**config.mk**
```make
export PLATFORM = asap7
export DESIGN_NAME = lms_coef_update
export DESIGN_NICKNAME = d
export VERILOG_FILES = /design/src/rtl/lms_coef_update.sv
export SDC_FILE = /design/constraint.sdc
export NUM_CORES = 2
export LEC_CHECK = 0
export BUFFER_PORTS_ARGS = -buffer_cell BUFx2_ASAP7_75t_R
export CELL_PAD_IN_SITES_DETAIL_PLACEMENT = 1
export CELL_PAD_IN_SITES_GLOBAL_PLACEMENT = 1
export CORE_MARGIN = 1
export CORE_UTILIZATION = 50
export CORNER = TC
export DETAILED_ROUTE_END_ITERATION = 6
export PLACE_DENSITY_LB_ADDON = 0.05
export SYNTH_ARGS = -nofsm -noshare
export SYNTH_HDL_FRONTEND = slang
export SYNTH_SLANG_ARGS = --single-unit
```
**constraint.sdc**
```tcl
# times in ps, capacitances in fF
create_clock -name clk_i -period 4330 [get_ports clk_i]
set_input_delay 1082.5 -clock clk_i [delete_from_list [all_inputs] [get_ports clk_i]]
set_output_delay 1082.5 -clock clk_i [all_outputs]
set_load 5 [all_outputs]
```
**src/rtl/lms_coef_update.sv**
```systemverilog
// LMS weight-update engine for a 9-tap FIR: serial per-tap update into a working bank,
// then an atomic copy to the published coefficient bank.
module lms_coef_update #(
  parameter int unsigned        MU_SHIFT  = 12,
  parameter logic signed [15:0] COEF_INIT = 16'sd0
) (
  input  logic               clk_i,
  input  logic               rst_n_i,
  input  logic               sample_valid_i,
  input  logic signed [15:0] data_in,
  input  logic               err_valid_i,
  input  logic signed [15:0] err_i,
  input  logic               freeze_i,
  input  logic               clr_i,
  output logic               busy_o,
  output logic               done_o,
  output logic               drop_o,
  output logic               sat_o,
  output logic signed [15:0] coef1,
  output logic signed [15:0] coef2,
  output logic signed [15:0] coef3,
  output logic signed [15:0] coef4,
  output logic signed [15:0] coef5,
  output logic signed [15:0] coef6,
  output logic signed [15:0] coef7,
  output logic signed [15:0] coef8,
  output logic signed [15:0] coef9
);

  localparam int unsigned DW = 16;
  localparam int unsigned NT = 9;
  localparam int unsigned KW = 4;
  localparam int unsigned PW = 32;
  localparam int unsigned SW = 33;

  typedef enum logic [1:0] {S_IDLE, S_UPD, S_DONE} state_t;

  state_t               r_state, w_state_nxt;
  logic [KW-1:0]        r_k;
  logic signed [DW-1:0] r_x    [NT];
  logic signed [DW-1:0] r_snap [NT];
  logic signed [DW-1:0] r_work [NT];
  logic signed [DW-1:0] r_act  [NT];
  logic signed [DW-1:0] r_e;
  logic                 r_sat_acc;

  logic                 w_accept;
  logic                 w_drop;
  logic signed [PW-1:0] w_prod;
  logic signed [PW-1:0] w_delta;
  logic signed [SW-1:0] w_sum;
  logic signed [DW-1:0] w_upd;
  logic                 w_clamp;

  // Next-state and accept/drop decode; clear overrides everything
  always_comb begin
    w_state_nxt = r_state;
    w_accept    = 1'b0;
    w_drop      = 1'b0;
    if (clr_i) begin
      w_state_nxt = S_IDLE;
    end else begin
      case (r_state)
        S_IDLE: begin
          if (err_valid_i && !freeze_i) begin
            w_accept    = 1'b1;
            w_state_nxt = S_UPD;
          end
        end
        S_UPD:   if (r_k == KW'(NT - 1)) w_state_nxt = S_DONE;
        S_DONE:  w_state_nxt = S_IDLE;
        default: w_state_nxt = S_IDLE;
      endcase
      w_drop = (r_state != S_IDLE) && err_valid_i && !freeze_i;
    end
  end

  // Per-tap update: floor-shifted product added in 33 bits, then clamped to 16
  always_comb begin
    w_prod  = $signed(PW'(r_snap[r_k])) * $signed(PW'(r_e));
    w_delta = w_prod >>> MU_SHIFT;
    w_sum   = $signed(SW'(r_work[r_k])) + $signed(SW'(w_delta));
    w_upd   = w_sum[DW-1:0];
    w_clamp = 1'b0;
    if (w_sum > $signed(SW'(32767))) begin
      w_upd   = 16'sh7FFF;
      w_clamp = 1'b1;
    end else if (w_sum < $signed(-SW'(32768))) begin
      w_upd   = 16'sh8000;
      w_clamp = 1'b1;
    end
  end

  always_ff @(posedge clk_i or negedge rst_n_i) begin
    if (!rst_n_i) r_state <= S_IDLE;
    else          r_state <= w_state_nxt;
  end

  always_ff @(posedge clk_i or negedge rst_n_i) begin
    if (!rst_n_i) begin
      r_k       <= '0;
      r_e       <= '0;
      r_sat_acc <= 1'b0;
      busy_o    <= 1'b0;
      done_o    <= 1'b0;
      drop_o    <= 1'b0;
      sat_o     <= 1'b0;
      for (int i = 0; i < NT; i++) begin
        r_x[i]    <= '0;
        r_snap[i] <= '0;
        r_work[i] <= COEF_INIT;
        r_act[i]  <= COEF_INIT;
      end
    end else begin
      // Tap history shifts independently of any update pass
      if (sample_valid_i) begin
        for (int i = NT - 1; i > 0; i--) r_x[i] <= r_x[i-1];
        r_x[0] <= data_in;
      end
      busy_o <= (w_state_nxt != S_IDLE);
      done_o <= (r_state == S_DONE) && !clr_i;
      sat_o  <= (r_state == S_DONE) && !clr_i && r_sat_acc;
      drop_o <= w_drop;
      if (clr_i) begin
        r_sat_acc <= 1'b0;
        for (int i = 0; i < NT; i++) begin
          r_work[i] <= COEF_INIT;
          r_act[i]  <= COEF_INIT;
        end
      end else begin
        case (r_state)
          S_IDLE: begin
            if (w_accept) begin
              r_e       <= err_i;
              r_k       <= '0;
              r_sat_acc <= 1'b0;
              for (int i = 0; i < NT; i++) begin
                r_snap[i] <= r_x[i];
                r_work[i] <= r_act[i];
              end
            end
          end
          S_UPD: begin
            r_work[r_k] <= w_upd;
            r_sat_acc   <= r_sat_acc | w_clamp;
            r_k         <= r_k + KW'(1);
          end
          S_DONE: begin
            for (int i = 0; i < NT; i++) r_act[i] <= r_work[i];
          end
          default: ;
        endcase
      end
    end
  end

  assign coef1 = r_act[0];
  assign coef2 = r_act[1];
  assign coef3 = r_act[2];
  assign coef4 = r_act[3];
  assign coef5 = r_act[4];
  assign coef6 = r_act[5];
  assign coef7 = r_act[6];
  assign coef8 = r_act[7];
  assign coef9 = r_act[8];

endmodule

```
# == After elaboration in Yosys (flattened, before gate mapping) ==
# Cells that the tools add are included.
# op_classes
n_addsub,2
n_mul,1
magnitude_cmp,4
eq_ne,5
n_mux,31
bitwise,3
n_reduce_logical,17
# ops
operator,n
144-bit 2-to-1 mux,4
144-bit one-hot mux with 2 select lines,1
144-bit bitwise mux,1
16-bit binary-select mux with 4-bit select,2
16-bit 2-to-1 mux,7
16-bit demux with 4-bit select,1
16-bit by 16-bit multiplier with 32-bit output,1
16-bit by 20-bit adder with 21-bit output,1
21-bit by 16-bit greater-than comparator with 1-bit output (second input constant),1
21-bit by 16-bit < comparator with 1-bit output (second input constant),1
1-bit 2-to-1 mux,8
4-bit one-hot mux with 2 select lines,1
2-bit nonzero test,4
1-bit logical AND,6
2-bit 2-to-1 mux,3
3-bit AND reduction,2
5-bit >= comparator (second input constant),1
5-bit by 1-bit < comparator with 1-bit output (second input constant),1
4-bit NOT with 5-bit output,1
4-bit by 1-bit adder with 4-bit output (second input constant),1
4-bit equality test (second input constant),1
4-bit 2-to-1 mux,1
2-bit one-hot mux with 2 select lines,1
3-bit != test (second input constant),1
10 further kinds,11
# totals
reg_bits,603
output_inout_bits,148
wordCells,107

# == Depth between registers and ports, before layout ==
# logic_depth
word_depth,12
depth_mapped,52
depth_no_buf,39

# == Worst setup path before layout ==
# OpenSTA, ideal clock, no wires.
# synth_timing
kind,register to register
start,reg r_k[0]
end,reg r_work[23] (netlist bit)
setup_time_ps,8.5
arrival_ps,1680.6
required_time_ps,4321.5
slack_ps,2640.9
path_stages_with_launch,53
period_less_slack_ps,1689.1
path_cell_list,DFFASRHQNx1 > BUFx12f > BUFx6f > BUFx2 > BUFx2 > BUFx2 > BUFx2 > BUFx2 > BUFx2 > BUFx2 > BUFx2 > BUFx2 > OA211x2 > OR3x1 > AND3x1 > INVx1 > OA21x2 > BUFx2 > [17 not listed] > OA21x2 > XOR2x2 > AND2x2 > FAx1 > INVx1 > OR3x1 > OA211x2 > OA211x2 > OA22x2 > AO31x2 > AO211x2 > AND2x2 > AO221x1 > AND2x2 > AO31x2 > BUFx2 > AO21x1 > AO222x2
# synth_via
elab_chain_len,12
word_cells_on_any_way,21
# synth_lines
item,line_no,rtl
from (decl),39,logic [KW-1:0] r_k;
from (signal assigned),146,r_k <= r_k + KW'(1);
4-bit NOT with 5-bit output (not written as such) (*),"80, 82, 144",
16-bit binary-select mux with 4-bit select,80,w_prod = $signed(PW'(r_snap[r_k])) * $signed(PW'(r_e));
16-bit 2-to-1 mux (not written as such) (2 in series),80,
16-bit by 16-bit multiplier with 32-bit output,80,
16-bit by 20-bit adder with 21-bit output,82,w_sum = $signed(SW'(r_work[r_k])) + $signed(SW'(w_delta));
21-bit by 16-bit < comparator with 1-bit output,88,end else if (w_sum < $signed(-SW'(32768))) begin
16-bit 2-to-1 mux,88,
16-bit 2-to-1 mux,85,if (w_sum > $signed(SW'(32767))) begin
144-bit bitwise mux (*),144,r_work[r_k] <= w_upd;
144-bit one-hot mux with 2 select lines (*),131,case (r_state)
144-bit 2-to-1 mux (*),124,if (clr_i) begin
"to (signal, indexed assignment)",139,r_work[i] <= r_act[i];
"to (signal, indexed assignment)",144,
to (decl),42,logic signed [DW-1:0] r_work [NT];
# Every way passes the cells marked *; elsewhere a longest branch is shown, timed or not. The select of a mux whose other input is x is not followed.
# A chain may end at the register's enable or synchronous reset.

# == Worst setup path after layout ==
# layout_timing
start,reg r_k[0]
end,reg r_work[16] (netlist bit)
# The elaborated chain is that of the path after synthesis.

==> results_dict.tcl <==
set metrics [dict create \
    regToRegStartpoint "r_k[0]" \
    core_area_sq_um 1170 \
    area_used_by_multi_input_combinational_logic_sq_um 306 \
    hold_buffers 0 \
    critical_path_peak_fanout 60 \
    clk_transition_reported_paths_ps 19 \
    ys.warnings.count 1 \
    cts_max_path_buffers 3 \
    finalInstanceArea_sq_um 639 \
    antenna_cells 0 \
    drv_cap 0 \
    critPathArrivalTime_ps 1753 \
    main_flop_type_after_synthesis "DFFASRHQNx1_ASAP7_75t_R" \
    globalRoutem3Util 0.272 \
    crit_path_end_kind "flip-flop" \
    ys_ff_latch 603 \
    detailed_place_hpwl_um 10200 \
    grt_most_used_layer "M2" \
    worst-endpoint-required_ps 4420 \
    synth_cell_count_leaders "795 x INVx1_ASAP7_75t_R, 603 x DFFASRHQNx1_ASAP7_75t_R, 457 x NAND2x1_ASAP7_75t_R" \
    worstHoldEndpoint "coef9[3]" \
    timing.reg2reg.worst_path_depth 41 \
    postSynth.asyncResetShare 1.00 \
    num_io_pins 186 \
    layoutNonFillerInstCount 5223 \
    grt_first_pass_wirelength_um 21900 \
    grt.overflow.total 0 \
    period_minus_slack_ps 1663 \
    via_per_inst 7.81 \
    syn-instance-count 4286 \
    final_min_period_over_clock_period 0.384 \
    synth.largest_area_cell "DFFASRHQNx1_ASAP7_75t_R" \
    placedInstanceArea_sq_um 623 \
    holdCritStartpoint "r_work[3]" \
    hold_path.class "reg2reg" \
    final_layout_size_suffix_gt1_frac 0.264 \
    tritoncts "done" \
    global_route.usage.total 0.132 \
    routed_wire_length_per_instance_um 2.80 \
    gp_routability_congestion 0.572 \
    drc 0 \
    die_w_um 36.4 \
    final.setup_skew_ps 13.1 \
    area_of_the_die_sq_um 1320 \
    timing.final.hold_violations 0 \
    critPathSlowestCell "BUFx3_ASAP7_75t_R" \
    worst-slew-pin-transition_ps 280 \
    place.detailed.instances 5157 \
    rsz0062_at_grt "false" \
    via_count 40800 \
    clock_tree.root_cell "BUFx8_ASAP7_75t_R" \
    regToRegEndpoint "r_work[16]" \
    clock-sinks 603 \
    syn_to_final_growth_pct 8.30 \
    timing_max_transition_violations_final 0 \
    outcome "finished clean" \
    port_buffers 185 \
    syn_area_sq_um 590 \
    register_area_sq_um 229 \
    htreeDepth 2 \
    crit_top_cell "FAx1_ASAP7_75t_R" \
    floorplan.rows 126 \
    startpoint_type "flip-flop" \
    drt_first_iter_violations 1236 \
    fp.dieH_um 36.4 \
    cpPeakStageDelay_ps 104 \
    postCtsSetupRepairBufs 0 \
    grt_pass1_vias 37000 \
    fin_setup_tns_ps 0 \
    firstDrtPassIters 4 \
    setup.worst_path.class "reg2reg" \
    pin_count_of_the_biggest_net_entering_global_routing 158 \
    initial_utilization 0.506 \
    drtAntennaViolNets 0 \
    worstHoldPathCells 1 \
    synth.lib_cells_used.distinct 51 \
    setup.reg_to_reg.worst_slack_ps 2667 \
    synth.yosys.seq_area_share 0.387 \
    tritoncts.num_buffers 36 \
    worst_skew_pair.late_latency_ps 102 \
    post-synth-top-area-fraction 0.387 \
    fmax_mhz 601 \
    synthesis.area_per_instance_sq_um 0.138 \
    cell_with_the_most_instances_after_synthesis "INVx1_ASAP7_75t_R" \
    relSlewSlack 0.125 \
    setup_viols_final 0 \
    ys_top_cells_by_area "DFFASRHQNx1_ASAP7_75t_R 39%, FAx1_ASAP7_75t_R 7.9%, NAND2x1_ASAP7_75t_R 6.8%" \
    final.fill_count 8130 \
    post_cts_resized 0 \
    postLayoutCoreUtil 0.548 \
    grt.m2_usage 0.325 \
    finish.net_count 5148 \
    total_routed_wirelength_um 14600 \
    grt_use_m4 0.0345 \
]
worst max-delay path: cells and delay by family, from the launching register on:
family | cells | cell delay, ps
flip-flops | 1 | 60
AND/OR/NAND/NOR | 12 | 345
buffers and inverters | 7 | 268
XOR/XNOR | 2 | 74
adder cells (fa/ha/maj) | 6 | 317
AO/OA/AOI/OAI | 14 | 547
metrics by stage:
stage	worst slack [ps]	hold WS, ps
global placement	2692	56.2
floorplan	2641	54.6
finish	2667	53.3
global route	2604	54.6
detailed placement	2675	57.3
CTS	2667	50.5
cells by family (layout without fill, tap and decap cells):
family | count (synthesis) | in the layout | share of synthesized area
AOI/OAI and AO/OA | 1065 | 1065 | 0.217
xor gates and xnor gates | 167 | 167 | 0.0454
adders and majority gates | 278 | 278 | 0.0899
buffers and inverters | 1068 | 1087 | 0.0945
DFF | 603 | 603 | 0.387
other | 1 | 603 | 0.0000741
and+or+nand+nor | 1104 | 1104 | 0.166
placed cells by master (no fill, tap or decap), types with 7 or more instances in the layout:
master and n:
INVx1_ASAP7_75t_R 795, DFFASRHQNx1_ASAP7_75t_R 603, TIEHIx1_ASAP7_75t_R 603, NAND2x1_ASAP7_75t_R 457, OA21x2_ASAP7_75t_R 311, OAI22x1_ASAP7_75t_R 228, FAx1_ASAP7_75t_R 227, NOR2x1_ASAP7_75t_R 221
BUFx2_ASAP7_75t_R 184, AO21x1_ASAP7_75t_R 178, OA211x2_ASAP7_75t_R 142, OR2x2_ASAP7_75t_R 122, AND2x2_ASAP7_75t_R 110, XNOR2x2_ASAP7_75t_R 103, OR3x1_ASAP7_75t_R 100, XOR2x2_ASAP7_75t_R 64
MAJx2_ASAP7_75t_R 51, AO222x2_ASAP7_75t_R 50, AND3x1_ASAP7_75t_R 44, OAI21x1_ASAP7_75t_R 35, AOI21x1_ASAP7_75t_R 33, BUFx16f_ASAP7_75t_R 31, BUFx3_ASAP7_75t_R 30, AO32x1_ASAP7_75t_R 18
AND4x1_ASAP7_75t_R 17, AO211x2_ASAP7_75t_R 15, OR4x1_ASAP7_75t_R 15, AO21x2_ASAP7_75t_R 12, BUFx10_ASAP7_75t_R 12, AOI22x1_ASAP7_75t_R 10, BUFx8_ASAP7_75t_R 8, OA31x2_ASAP7_75t_R 7
layer usage:
metal / part of all wire / up-vias / routed length, um
M5: 0.015 / 4 / 223
M4: 0.11 / 224 / 1570
M1: - / 13900 / -
M3: 0.50 / 2362 / 7310
M7: 0 / - / 0
M2: 0.38 / 24300 / 5490
M6: 0.0016 / 0 / 23
worst max path at each step:
stage            from          to  slack, ps  cells after the start
2_1_floorplan  r_k[0]  r_work[23]       2641                     52
3_3_place_gp   r_k[0]  r_work[16]       2692                     41
3_5_place_dp   r_k[0]  r_work[16]       2675                     41
4_1_cts        r_k[0]  r_work[16]       2667                     41
5_1_grt        r_k[0]  r_work[16]       2604                     41
6_report       r_k[0]  r_work[16]       2667                     41
flip-flops by register name, summed over array words and instances (netlist names), 2 cells and up:
signal and flops:
r_work 144, coef7 16, coef4 16, coef8 16, r_k 4, coef1 16
coef9 16, r_snap 144, coef2 16, coef5 16, r_e 16, coef6 16
r_x 144, r_state 2, coef3 16
layout make-up:
cell class              instances  area share
repair buffers                226      0.0302
well taps                     316      0.0144
inverters                     799      0.0549
multi-input cells            2614       0.478
flip-flops and latches        603       0.358
tie cells                     603      0.0413
clock inverters                16     0.00322
clock buffers                  46      0.0199
Power is not shown: default switching activity piles up to over one toggle a cycle in this logic, so the estimate is an artifact.
